## config.mk

```make
export PLATFORM = ihp-sg13g2
export DESIGN_NAME = uart_rx_flat
export DESIGN_NICKNAME = d
export VERILOG_FILES = /design/src/rtl/uart_rx_if.sv /design/src/rtl/uart_rx.sv /design/src/flat_wrapper.sv
export SDC_FILE = /design/constraint.sdc
export NUM_CORES = 1
export LEC_CHECK = 0
export BUFFER_PORTS_ARGS = -buffer_cell sg13g2_buf_2
export CORE_MARGIN = 20
export CORE_UTILIZATION = 50
export DETAILED_ROUTE_END_ITERATION = 8
export MAX_ROUTING_LAYER = Metal4
export PLACE_DENSITY_LB_ADDON = 0.15
export SLEW_MARGIN = 20
export SYNTH_ARGS = -nofsm -noshare
export SYNTH_HDL_FRONTEND = slang
export SYNTH_SLANG_ARGS = --single-unit
```

## constraint.sdc

```tcl
create_clock -name clk -period 1.85 [get_ports clk]
set_input_delay 0.185 -clock clk [delete_from_list [all_inputs] [get_ports clk]]
set_output_delay 0.185 -clock clk [all_outputs]
set_load 0.02 [all_outputs]
```

## src/rtl/uart_rx_if.sv

```systemverilog
// uart_rx_if: receive-side result bundle between uart_rx and the host/FIFO logic.
//   rx_data    last received word, held until the next good frame
//   rx_valid   one-clk strobe: rx_data updated
//   frame_err  one-clk strobe: stop bit sampled low
//   parity_err one-clk strobe: parity mismatch (always 0 unless parity is built in)
//   busy       receiver is inside a frame or waiting out a break
// master = uart_rx (drives), slave = host (observes).
interface uart_rx_if #(
    parameter int unsigned DATA_BITS = 8
);
    logic [DATA_BITS-1:0] rx_data;
    logic                 rx_valid;
    logic                 frame_err;
    logic                 parity_err;
    logic                 busy;

    modport master (
        output rx_data,
        output rx_valid,
        output frame_err,
        output parity_err,
        output busy
    );

    modport slave (
        input rx_data,
        input rx_valid,
        input frame_err,
        input parity_err,
        input busy
    );
endinterface

```

## src/rtl/uart_rx.sv

```systemverilog
// uart_rx: 16x-oversampled UART receiver, start + DATA_BITS (LSB first) + stop.
// Optional even-parity bit between data and stop when UART_RX_PARITY_EN is defined.
// Ports:
//   clk, rst_n  system clock, asynchronous active-low reset
//   tick        one-clk pulse at baud * TICKS_PER_BIT; all FSM activity steps on it
//   rx          asynchronous serial input, idle high
//   rx_if       uart_rx_if.master: rx_data / rx_valid / frame_err / parity_err / busy
module uart_rx #(
    parameter int unsigned DATA_BITS     = 8,
    parameter int unsigned TICKS_PER_BIT = 16
) (
    input  logic       clk,
    input  logic       rst_n,
    input  logic       tick,
    input  logic       rx,
    uart_rx_if.master  rx_if
);
    localparam int unsigned TW = $clog2(TICKS_PER_BIT);
    localparam int unsigned BW = $clog2(DATA_BITS + 1);
    localparam logic [TW-1:0] HALF_LAST = TW'(TICKS_PER_BIT / 2 - 1);
    localparam logic [TW-1:0] BIT_LAST  = TW'(TICKS_PER_BIT - 1);
    localparam logic [BW-1:0] DATA_LAST = BW'(DATA_BITS - 1);

    typedef enum logic [2:0] {
        IDLE   = 3'd0,
        START  = 3'd1,
        DATA   = 3'd2,
        PARITY = 3'd3,
        STOP   = 3'd4,
        BREAK  = 3'd5
    } state_e;

    state_e               state_q, state_d;
    logic [1:0]           sync_q, sync_d;
    logic [TW-1:0]        tick_cnt_q, tick_cnt_d;
    logic [BW-1:0]        bit_cnt_q, bit_cnt_d;
    logic [DATA_BITS-1:0] shift_q, shift_d;
    logic [DATA_BITS-1:0] rx_data_q, rx_data_d;
    logic                 rx_valid_q, rx_valid_d;
    logic                 frame_err_q, frame_err_d;
    logic                 busy_q, busy_d;
    logic                 rx_s;
`ifdef UART_RX_PARITY_EN
    logic                 parity_bit_q, parity_bit_d;
    logic                 parity_err_q, parity_err_d;
`endif

    // Two-flop synchronizer runs every clk; its reset value matches the idle line.
    assign sync_d = {sync_q[0], rx};
    assign rx_s   = sync_q[1];

    // State and datapath registers.
    always_ff @(posedge clk or negedge rst_n) begin
        if (!rst_n) begin
            state_q      <= IDLE;
            sync_q       <= 2'b11;
            tick_cnt_q   <= '0;
            bit_cnt_q    <= '0;
            shift_q      <= '0;
            rx_data_q    <= '0;
            rx_valid_q   <= 1'b0;
            frame_err_q  <= 1'b0;
            busy_q       <= 1'b0;
`ifdef UART_RX_PARITY_EN
            parity_bit_q <= 1'b0;
            parity_err_q <= 1'b0;
`endif
        end else begin
            state_q      <= state_d;
            sync_q       <= sync_d;
            tick_cnt_q   <= tick_cnt_d;
            bit_cnt_q    <= bit_cnt_d;
            shift_q      <= shift_d;
            rx_data_q    <= rx_data_d;
            rx_valid_q   <= rx_valid_d;
            frame_err_q  <= frame_err_d;
            busy_q       <= busy_d;
`ifdef UART_RX_PARITY_EN
            parity_bit_q <= parity_bit_d;
            parity_err_q <= parity_err_d;
`endif
        end
    end

    // Next-state logic.
    always_comb begin
        state_d = state_q;
        if (tick) begin
            case (state_q)
                IDLE:   if (!rx_s) state_d = START;
                // A start bit that is high again at its centre was a glitch.
                START:  if (tick_cnt_q == HALF_LAST) state_d = rx_s ? IDLE : DATA;
                DATA: begin
                    if (tick_cnt_q == BIT_LAST && bit_cnt_q == DATA_LAST) begin
`ifdef UART_RX_PARITY_EN
                        state_d = PARITY;
`else
                        state_d = STOP;
`endif
                    end
                end
                PARITY: if (tick_cnt_q == BIT_LAST) state_d = STOP;
                STOP:   if (tick_cnt_q == BIT_LAST) state_d = rx_s ? IDLE : BREAK;
                // Wait for the line to go high so a held-low line is not read as frames.
                BREAK:  if (rx_s) state_d = IDLE;
                default: state_d = IDLE;
            endcase
        end
    end

    // Counters, shift register and registered output strobes.
    always_comb begin
        tick_cnt_d   = tick_cnt_q;
        bit_cnt_d    = bit_cnt_q;
        shift_d      = shift_q;
        rx_data_d    = rx_data_q;
        rx_valid_d   = 1'b0;
        frame_err_d  = 1'b0;
        busy_d       = (state_d != IDLE);
`ifdef UART_RX_PARITY_EN
        parity_bit_d = parity_bit_q;
        parity_err_d = 1'b0;
`endif
        if (tick) begin
            case (state_q)
                IDLE: tick_cnt_d = '0;
                START: begin
                    if (tick_cnt_q == HALF_LAST) begin
                        tick_cnt_d = '0;
                        bit_cnt_d  = '0;
                    end else begin
                        tick_cnt_d = tick_cnt_q + TW'(1);
                    end
                end
                DATA: begin
                    if (tick_cnt_q == BIT_LAST) begin
                        shift_d    = {rx_s, shift_q[DATA_BITS-1:1]};
                        tick_cnt_d = '0;
                        bit_cnt_d  = bit_cnt_q + BW'(1);
                    end else begin
                        tick_cnt_d = tick_cnt_q + TW'(1);
                    end
                end
                PARITY: begin
                    if (tick_cnt_q == BIT_LAST) begin
`ifdef UART_RX_PARITY_EN
                        parity_bit_d = rx_s;
`endif
                        tick_cnt_d = '0;
                    end else begin
                        tick_cnt_d = tick_cnt_q + TW'(1);
                    end
                end
                STOP: begin
                    if (tick_cnt_q == BIT_LAST) begin
                        tick_cnt_d = '0;
                        if (rx_s) begin
                            rx_data_d  = shift_q;
                            rx_valid_d = 1'b1;
`ifdef UART_RX_PARITY_EN
                            parity_err_d = ^{shift_q, parity_bit_q};
`endif
                        end else begin
                            frame_err_d = 1'b1;
                        end
                    end else begin
                        tick_cnt_d = tick_cnt_q + TW'(1);
                    end
                end
                default: tick_cnt_d = '0;
            endcase
        end
    end

    assign rx_if.rx_data   = rx_data_q;
    assign rx_if.rx_valid  = rx_valid_q;
    assign rx_if.frame_err = frame_err_q;
    assign rx_if.busy      = busy_q;
`ifdef UART_RX_PARITY_EN
    assign rx_if.parity_err = parity_err_q;
`else
    assign rx_if.parity_err = 1'b0;
`endif
endmodule

```

## src/flat_wrapper.sv

```systemverilog
// flat-port wrapper written by rule: the top's interface ports become plain ports
module uart_rx_flat 
#(
    parameter int unsigned DATA_BITS     = 8,
    parameter int unsigned TICKS_PER_BIT = 16
)
  (clk, rst_n, tick, rx, rx_if_rx_data, rx_if_rx_valid, rx_if_frame_err, rx_if_parity_err, rx_if_busy);
  uart_rx_if #(.DATA_BITS(DATA_BITS)) rx_if_i ();
  input  logic clk;
  input  logic rst_n;
  input  logic tick;
  input  logic rx;
  output wire logic [$bits(rx_if_i.rx_data)-1:0] rx_if_rx_data;
  output wire logic [$bits(rx_if_i.rx_valid)-1:0] rx_if_rx_valid;
  output wire logic [$bits(rx_if_i.frame_err)-1:0] rx_if_frame_err;
  output wire logic [$bits(rx_if_i.parity_err)-1:0] rx_if_parity_err;
  output wire logic [$bits(rx_if_i.busy)-1:0] rx_if_busy;
  assign rx_if_rx_data = rx_if_i.rx_data;
  assign rx_if_rx_valid = rx_if_i.rx_valid;
  assign rx_if_frame_err = rx_if_i.frame_err;
  assign rx_if_parity_err = rx_if_i.parity_err;
  assign rx_if_busy = rx_if_i.busy;
  uart_rx #(.DATA_BITS(DATA_BITS), .TICKS_PER_BIT(TICKS_PER_BIT)) u_core (.clk(clk), .rst_n(rst_n), .tick(tick), .rx(rx), .rx_if(rx_if_i));
endmodule
```

==> results.py, run 1 <==
metrics = {
    "timing": {
        "rsz0062_at_grt": "no",
        "post-route-period-util_pct": 73.0,
        "setup_viol": 0,
        "maxSlewHeadroom_pct": 91.2,
        "skew_ns": 0.00266,
        "whs_ns": 0.0747,
        "finalHoldViolations": 0,
        "max_clock_freq_ghz": 0.740,
        "drv_fanout": 0,
        "tightest_slew_ns": 0.220,
        "drv_slew": 0,
        "fin_tns_setup_ns": 0,
        "fin_crit_ns": 1.35,
    },
    "cts": {
        "hold_buffers": 0,
        "clkTransAtPathRegs_ns": 0.04,
        "insertion_delay_ns": 0.21,
        "cts_resized": 0,
        "cts_tree": "built",
        "numCtsBuffers": 9,
        "max-clock-path-buffers": 2,
        "root_buffer": "buf_4",
        "post-cts-setup-buffer-count": 0,
        "clock_sinks": 32,
        "htreeDepth": 3,
    },
    "placement": {
        "dpl.hpwl_mm": 3.08,
        "io_buffer_count": 14,
        "placed_area_um2": 2940,
        "gp_congestion": 0.601,
    },
    "finish": {
        "drive_gt1_share_pct": 15.5,
        "fillCellCount": 285,
        "final_cell_area_um2": 3070,
        "area_delta_synth_final_pct": 8.33,
        "post-route-util_pct": 57.0,
        "fin_nets": 180,
        "diodes": 0,
    },
    "route": {
        "drc": 0,
        "wl_per_cell_um": 23.6,
        "via_count": 1110,
        "drtPass1Iterations": 4,
        "drt-initial-drc-count": 76,
        "antenna_left": 0,
        "vias_per_cell": 6.38,
        "drt_wl_total_mm": 4.10,
    },
    "floorplan": {
        "core-area_um2": 5380,
        "fp-row-count": 19,
        "initial_utilization_pct": 52.6,
        "die_w_um": 115,
        "taps": 0,
        "chipHeight_um": 115,
        "die-area_um2": 13300,
        "io_pins": 16,
    },
    "setup_path": {
        "path_class": "reg2reg",
        "cp_data_arrival_time_ns": 1.45,
        "critPathMaxFanout": 8,
        "worstPathRequired_ns": 1.95,
        "start_kind": "register",
        "end_kind": "register",
    },
    "synth": {
        "syn-cell-area_um2": 2830,
        "yosys_register_bits": 32,
        "avgSynthCellArea_um2": 19.1,
        "synthesis.nets": 152,
        "ys_types": 29,
        "syn_inst": 148,
        "yosys_warnings": 1,
        "yosysSeqAreaShare_pct": 55.4,
    },
    "global_route": {
        "grtUsageTotal_pct": 6.62,
        "grt_pass1_vias": 1193,
        "antenna_found_initial": 0,
        "grt_start_max_net_pins": 9,
        "grt_first_pass_wirelength_mm": 7.02,
        "grt-ovfl-total": 0,
    },
    "min_path": {
        "hp-class": "in2reg",
    },
    "outcome": {
        "status": "completed",
    },
    "power_and_ir_drop": {
        "ir_drop_uv": 2950,
        "leakage_nw": 160,
        "p_per_area_nw_per_um2": 559,
    },
    "flow_run": {
        "maxCapViolCount": 0,
    },
}
==> flip-flops by register name, summed over array words and instances (netlist names), 2 cells and up <==
| signal | count |
|---|---|
| u_core.bit_cnt_q | 4 |
| u_core.rx_if.rx_data | 8 |
| u_core.shift_q | 8 |
| u_core.state_q | 3 |
| u_core.sync_q | 2 |
| u_core.tick_cnt_q | 4 |
==> stage by stage <==
| stage | setup WS [ns] | power (mW) | cells |
|---|---|---|---|
| 3_3_place_gp | 0.496 | 1.40 | 165 |
| 3_5_place_dp | 0.442 | 1.40 | 165 |
| 2_1_floorplan | 0.800 | 1.32 | 148 |
| 4_1_cts | 0.487 | 1.72 | 174 |
| 5_1_grt | 0.398 | 1.79 | 174 |
| 6_report | 0.499 | 1.71 | 174 |
==> Yosys cell counts, drive strengths merged <==
cell / instances / area, µm²
a21o: 3 / 38.1
a21oi: 4 / 36.3
a221oi: 2 / 29.0
a22oi: 1 / 10.8
and2: 2 / 18.1
and3: 5 / 63.5
and4: 1 / 16.3
buf: 9 / 109
dfrbpq: 32 / 1570
inv: 14 / 76.2
mux2: 17 / 308
nand2: 6 / 43.5
nand2b: 5 / 45.4
nand3: 7 / 63.5
nand3b: 3 / 38.1
nand4: 6 / 65.3
nor2: 5 / 43.5
nor2b: 2 / 18.1
nor3: 7 / 63.5
nor4: 2 / 32.7
o21ai: 12 / 109
or3: 1 / 12.7
tielo: 1 / 7.26
xor2: 1 / 14.5
==> layout make-up <==
type,instances,area [µm²],area share [%]
Sequential cell,32,1570,51.1
Tie cell,1,7.26,0.237
Inverter,14,76.2,2.49
Timing Repair Buffer,26,214,6.98
Multi-Input combinational cell,92,1070,34.9
Clock buffer,9,131,4.26
==> critical path, stage by stage, from the launching register on <==
cell and delay, ns:
dfrbpq_1 0.27, and4_2 0.26, nand4_1 0.20, nor2_2 0.08
buf_1 0.22, mux2_1 0.21
==> routing by layer <==
metal	vias up	wire length [µm]	GRT usage (%)
Metal1	594	-	-
Metal2	498	2160	11.9
Metal3	18	1870	7.59
Metal4	0	73	0
Metal5	-	0	-
==> path summary, 6_finish.rpt <==
kind,start,end,slack (ns),cells past startpoint
max,u_core.tick_cnt_q[1],u_core.rx_if.rx_data[2],0.50,5
min,rx,u_core.sync_q[0],0.07,2
max reg2reg,u_core.tick_cnt_q[1],u_core.rx_if.rx_data[2],0.50,5
min reg2reg,u_core.sync_q[0],u_core.sync_q[1],0.20,0
max in group asynchronous,rst_n,u_core.rx_if.frame_err,1.17,3
min in group asynchronous,rst_n,u_core.rx_if.rx_data[1],0.20,1
==> cell families after synthesis <==
family          Yosys count  synth area share (%)
flops                    32                  55.4
buf+inv                  23                  6.54
other cells               1                 0.256
xor+xnor                  1                 0.513
compound gates           22                  7.88
simple gates             52                  18.5
mux                      17                  10.9
==> cells in the final DEF (no fill, tap or decap) <==
cell and n:
nor4_2 1, dfrbpq_1 32, buf_2 14, a21oi_1 4, buf_1 12, and4_2 1
mux2_1 17, nor4_1 1, nor2b_1 2, and3_1 5, nand3_1 7, a21o_1 3
nor3_1 7, nand3b_1 3, nor2_2 2, xor2_1 1, nand4_1 6, a221oi_1 2
or3_1 1, nand2b_1 5, o21ai_1 12, nor2_1 3, tielo 1, buf_4 9
a22oi_1 1, inv_1 14, and2_1 2, nand2_1 6
==> report_power, final <==
part / internal [mW] / switching (mW) / total (mW)
Sequential: 1.06 / 0.0697 / 1.13
Clock: 0.177 / 0.143 / 0.321
Combinational: 0.116 / 0.152 / 0.269
Total: 1.35 / 0.365 / 1.71
Note: power is estimated with default switching activity, not from simulation.
==> run 2: changes to the inputs <==
==> constraint.sdc (replaced) <==
create_clock -name clk -period 1.3 [get_ports clk]
set_input_delay 0.13 -clock clk [delete_from_list [all_inputs] [get_ports clk]]
set_output_delay 0.13 -clock clk [all_outputs]
set_load 0.02 [all_outputs]
==> run 2 against run 1 <==
Via count rose by 3.5%. Cell area rose by 0.83%. Register-to-register slack got worse by 0.40 ns. Sequential power rose by 42%. Worst setup slack got worse by 0.40 ns. Critical path type unchanged. Utilization rose by 0.47 points. Routed wire length rose by 1.7%. Total power rose by 42%. Sequential cell count did not move. First-iteration DRC count fell by 22%.
==> results.py, run 2 (synthesis results as in run 1) <==
metrics = {
    "placement": {
        "gp_congestion": 0.600,
        "dpl.hpwl_mm": 3.20,
        "dpl_worst_slack_ns": 0.0906,
        "io_buffer_count": 14,
    },
    "setup_path": {
        "crit_chain": "and4_2 > nand4_1 > nor2_2 > buf_2 > mux2_1",
        "worstPathRequired_ns": 1.39,
        "reg2regPathDepth": 5,
        "slowest_stage": "and4_2",
        "path_class": "reg2reg",
        "end_kind": "register",
        "start_kind": "register",
        "critPathMaxFanout": 8,
        "cp_data_arrival_time_ns": 1.29,
        "slowest_delay_ns": 0.26,
    },
    "global_route": {
        "grt_first_pass_wirelength_mm": 7.03,
        "grt_start_max_net_pins": 9,
        "grt_pass1_vias": 1222,
        "grt-ovfl-total": 0,
        "antenna_found_initial": 0,
        "grtUsageTotal_pct": 6.59,
    },
    "route": {
        "drc": 0,
        "via_count": 1149,
        "drt-initial-drc-count": 59,
        "drt_wl_total_mm": 4.17,
        "wl_per_cell_um": 23.7,
        "drtPass1Iterations": 4,
        "antenna_left": 0,
        "vias_per_cell": 6.53,
    },
    "finish": {
        "diodes": 0,
        "final_cell_mix": "dfrbpq_1 (31), mux2_1 (17), buf_2 (15), inv_1 (14)",
        "area_delta_synth_final_pct": 9.23,
        "drive_gt1_share_pct": 17.0,
        "fin_nets": 182,
        "final_common_cell": "dfrbpq_1",
    },
    "floorplan": {
        "initial_utilization_pct": 52.6,
        "chipHeight_um": 115,
        "io_pins": 16,
        "die_w_um": 115,
        "core-area_um2": 5380,
        "die-area_um2": 13300,
        "fp-row-count": 19,
        "taps": 0,
    },
    "timing": {
        "drv_slew": 0,
        "maxSlewHeadroom_pct": 90.7,
        "rsz0062_at_grt": "no",
        "setup_ws_ns": 0.0965,
        "skew_ns": 0.00482,
        "setup_viol": 0,
        "fin_tns_setup_ns": 0,
        "fin_crit_ns": 1.20,
        "post-route-period-util_pct": 92.6,
        "drv_fanout": 0,
        "tightest_slew_ns": 0.232,
        "finalHoldViolations": 0,
        "max_clock_freq_ghz": 0.831,
    },
    "power_and_ir_drop": {
        "sw_frac_of_total_pct": 21.1,
        "ir_drop_uv": 7880,
        "power_frac_comb_pct": 15.7,
        "p_switching_mw": 0.515,
        "leakage_nw": 158,
        "p_per_area_nw_per_um2": 789,
        "p_int_mw": 1.93,
        "p_seq_share_pct": 65.7,
        "clockPowerShare_pct": 18.6,
    },
    "min_path": {
        "hp-class": "in2reg",
        "holdPathStages": 2,
    },
    "cts": {
        "hold_buffers": 0,
        "clkTransAtPathRegs_ns": 0.04,
        "clock_sinks": 32,
        "max-clock-path-buffers": 2,
        "insertion_delay_ns": 0.21,
        "htreeDepth": 3,
        "cts_tree": "built",
        "root_buffer": "buf_4",
        "numCtsBuffers": 9,
    },
    "outcome": {
        "status": "completed",
    },
    "flow_run": {
        "maxCapViolCount": 0,
    },
}
## run 2: cell count changes in the layout (fill, tap and decap cells not counted)
cell / before / now
buf_2: 14 / 15
dfrbpq_2: 0 / 1
buf_4: 9 / 10
dfrbpq_1: 32 / 31
## run 2: critical path: cells and delay by family (launching register included)
kind	cells	cell delay, ns
DFF	1	0.25
muxes	1	0.19
and+or+nand+nor	3	0.49
buffers and inverters	1	0.15
## run 2: path summary, 6_finish.rpt
kind / end / startpoint / slack, ns
worst min-delay path: u_core.sync_q[0] / rx / 0.03
worst min register to register: u_core.sync_q[1] / u_core.sync_q[0] / 0.20
min in group asynchronous: u_core.sync_q[0] / rst_n / 0.16
worst max-delay path: u_core.rx_if.rx_data[3] / u_core.tick_cnt_q[1] / 0.1
worst max register to register: u_core.rx_if.rx_data[3] / u_core.tick_cnt_q[1] / 0.1
max in group asynchronous: u_core.state_q[1] / rst_n / 0.83
## run 2: power by group through the flow
stage          clock network, mW  logic (mW)  registers (mW)
2_1_floorplan                  0       0.295            1.59
3_3_place_gp                   0       0.372            1.60
3_5_place_dp                   0       0.378            1.61
4_1_cts                    0.469       0.381            1.60
5_1_grt                    0.501       0.430            1.62
6_report                   0.454       0.382            1.60
## run 2: layout make-up
| class | instances | area [µm²] |
|---|---|---|
| multi-input cells | 92 | 1070 |
| flip-flops and latches | 32 | 1570 |
| tie cells | 1 | 7.26 |
| inverters | 14 | 76.2 |
| repair buffers | 28 | 238 |
| clock buffers | 9 | 131 |
| fillers | 289 | 2290 |
## run 2: routing by layer
metal | vias to the layer above | routed length [µm] | track usage [%]
Metal5 | - | 0 | -
Metal4 | 0 | 69 | 0
Metal3 | 23 | 1930 | 7.72
Metal2 | 530 | 2170 | 11.6
Metal1 | 596 | - | -
## run 2: per-stage QoR
| step | cells | hold slack, ns | utilization [%] | power (mW) | instance area (µm²) |
|---|---|---|---|---|---|
| global route | 176 | 0.00919 | 57.5 | 2.55 | 3090 |
| global placement | 166 | 0.186 | 54.9 | 1.97 | 2950 |
| CTS | 175 | 0.0201 | 57.3 | 2.45 | 3080 |
| finish | 176 | 0.0289 | 57.5 | 2.44 | 3090 |
| floorplan | 148 | 0.181 | - | 1.88 | 2830 |
| detailed placement | 166 | 0.188 | 54.9 | 1.99 | 2950 |
## run 2: what timing repair did
item / 4_1_cts / 5_1_grt
setup buffers: 0 / 1
gates resized for setup: 0 / 1
setup endpoints to repair: 0 / 11
==> run 3: changes to the inputs <==
--- a/config.mk
+++ b/config.mk
@@ -7,7 +7,7 @@
 export LEC_CHECK = 0
 export BUFFER_PORTS_ARGS = -buffer_cell sg13g2_buf_2
 export CORE_MARGIN = 20
-export CORE_UTILIZATION = 50
+export CORE_UTILIZATION = 60
 export DETAILED_ROUTE_END_ITERATION = 8
 export MAX_ROUTING_LAYER = Metal4
 export PLACE_DENSITY_LB_ADDON = 0.15
==> constraint.sdc (replaced) <==
create_clock -name clk -period 1.5 [get_ports clk]
set_input_delay 0.15 -clock clk [delete_from_list [all_inputs] [get_ports clk]]
set_output_delay 0.15 -clock clk [all_outputs]
set_load 0.02 [all_outputs]
==> run 3 against run 2 <==
Clock power is 36% lower. Sequential power is 15% lower. Combinational power is 5% lower. First-iteration DRC count is 17% higher. Register-to-register slack better by 0.11 ns. Count of clock-buffer cells in the layout stayed put. Worst hold slack worse by 0.0023 ns. Critical endpoint is now u_core.shift_q[6]. Largest cell class unchanged. Largest power group unchanged.
==> results.py, run 3 (synthesis results as in run 1) <==
metrics = {
    "outcome": {
        "status": "completed",
    },
    "placement": {
        "gp_congestion": 0.625,
        "dpl_worst_slack_ns": 0.222,
        "dpl.hpwl_mm": 3.23,
        "io_buffer_count": 14,
        "dp_cells": 169,
        "placed_area_um2": 2980,
    },
    "global_route": {
        "grt-ovfl-total": 0,
        "grt_start_max_net_pins": 9,
        "antenna_found_initial": 0,
        "grt_pass1_vias": 1209,
        "grt_first_pass_wirelength_mm": 7.31,
        "grtUsageTotal_pct": 7.74,
    },
    "cts": {
        "insertion_delay_ns": 0.23,
        "clock_sinks": 32,
        "root_buffer": "buf_2",
        "hold_buffers": 0,
        "numCtsBuffers": 9,
        "cts_tree": "built",
        "htreeDepth": 3,
        "clkTransAtPathRegs_ns": 0.05,
        "post-cts-setup-buffer-count": 0,
        "cts_resized": 0,
        "max-clock-path-buffers": 2,
    },
    "timing": {
        "finalHoldViolations": 0,
        "drv_slew": 0,
        "post-route-period-util_pct": 86.3,
        "skew_ns": 0.00744,
        "max_clock_freq_ghz": 0.773,
        "tightest_slew_ns": 0.215,
        "drv_fanout": 0,
        "fin_crit_ns": 1.29,
        "fin_tns_setup_ns": 0,
        "setup_ws_ns": 0.206,
        "rsz0062_at_grt": "no",
        "maxSlewHeadroom_pct": 91.4,
        "setup_viol": 0,
    },
    "power_and_ir_drop": {
        "leakage_nw": 98.8,
        "ir_drop_uv": 4530,
        "p_per_area_nw_per_um2": 659,
    },
    "setup_path": {
        "slowest_stage": "nor4_2",
        "reg2regPathDepth": 5,
        "worstPathRequired_ns": 1.61,
        "cp.depth": 5,
        "critPathMaxFanout": 8,
        "cp_data_arrival_time_ns": 1.41,
        "start_kind": "register",
        "slowest_delay_ns": 0.24,
        "crit_chain": "buf_1 > nand4_1 > nor4_2 > buf_2 > mux2_1",
        "end_kind": "register",
        "cp_top_family": "simple AND/OR/NAND/NOR gates",
        "critical_path_buf_inv_count": 2,
        "path_class": "reg2reg",
    },
    "floorplan": {
        "die-area_um2": 11800,
        "core-area_um2": 4380,
        "fp-row-count": 17,
        "io_pins": 16,
        "initial_utilization_pct": 64.6,
        "taps": 0,
        "die_w_um": 109,
        "chipHeight_um": 109,
    },
    "route": {
        "wl_per_cell_um": 24.1,
        "antenna_left": 0,
        "drt-initial-drc-count": 69,
        "wl_metal2_mm": 2.21,
        "drc": 0,
        "drt_wl_total_mm": 4.30,
        "drtPass1Iterations": 4,
        "vias_per_cell": 6.46,
        "via_count": 1150,
        "wl_metal3_mm": 1.97,
        "wl_metal4_um": 118,
    },
    "finish": {
        "area_delta_synth_final_pct": 8.27,
        "fin_nets": 184,
        "drive_gt1_share_pct": 16.3,
        "final_cell_area_um2": 3060,
        "final_common_cell": "dfrbpq_1",
        "diodes": 0,
        "final_cells": 178,
        "final_cell_mix": "dfrbpq_1 (32), buf_2 (24), mux2_1 (17), inv_1 (14), buf_1 (14)",
    },
    "min_path": {
        "hp-class": "in2reg",
        "holdPathStages": 2,
    },
    "flow_run": {
        "maxCapViolCount": 0,
    },
}
run 3: per-stage QoR:
step           hold slack [ns]  power, mW  util (%)
3_5_place_dp             0.190       1.73      68.1
4_1_cts                 0.0135       2.02      70.0
3_3_place_gp             0.185       1.72      68.1
5_1_grt                0.00304       2.11      70.0
2_1_floorplan            0.184       1.63         -
6_report                0.0266       2.02      70.0
run 3: metal layers:
layer / global-route usage [%] / up-vias / part of all wire [%]
Metal5: - / - / 0
Metal4: 0 / 0 / 2.7
Metal3: 8.66 / 32 / 46
Metal2: 14.2 / 513 / 51
Metal1: - / 605 / -
run 3: layout make-up:
type                            count  area [µm²]
Clock buffer                        9        81.6
Multi-Input combinational cell     92        1070
Sequential cell                    32        1570
Timing Repair Buffer               30         261
Fill cell                         199        1320
Tie cell                            1        7.26
Inverter                           14        76.2
run 3: worst paths after layout:
| path | startpoint | slack (ns) | endpoint |
|---|---|---|---|
| min | rx | 0.03 | u_core.sync_q[0] |
| min in group asynchronous | rst_n | 0.13 | u_core.rx_if.rx_data[7] |
| max reg2reg | u_core.tick_cnt_q[1] | 0.21 | u_core.shift_q[6] |
| min reg2reg | u_core.sync_q[0] | 0.20 | u_core.sync_q[1] |
| max | u_core.tick_cnt_q[1] | 0.21 | u_core.shift_q[6] |
| max in group asynchronous | rst_n | 1.09 | u_core.tick_cnt_q[0] |
run 3: worst reg2reg max path: stages (launching register included):
cell and delay, ns:
dfrbpq_1 0.19, buf_1 0.14, nand4_1 0.23, nor4_2 0.24, buf_2 0.21, mux2_1 0.19
run 3: power breakdown:
part / switching [mW] / internal [mW]
Sequential: 0.0657 / 1.30
Clock: 0.175 / 0.117
Combinational: 0.211 / 0.153
Total: 0.452 / 1.57
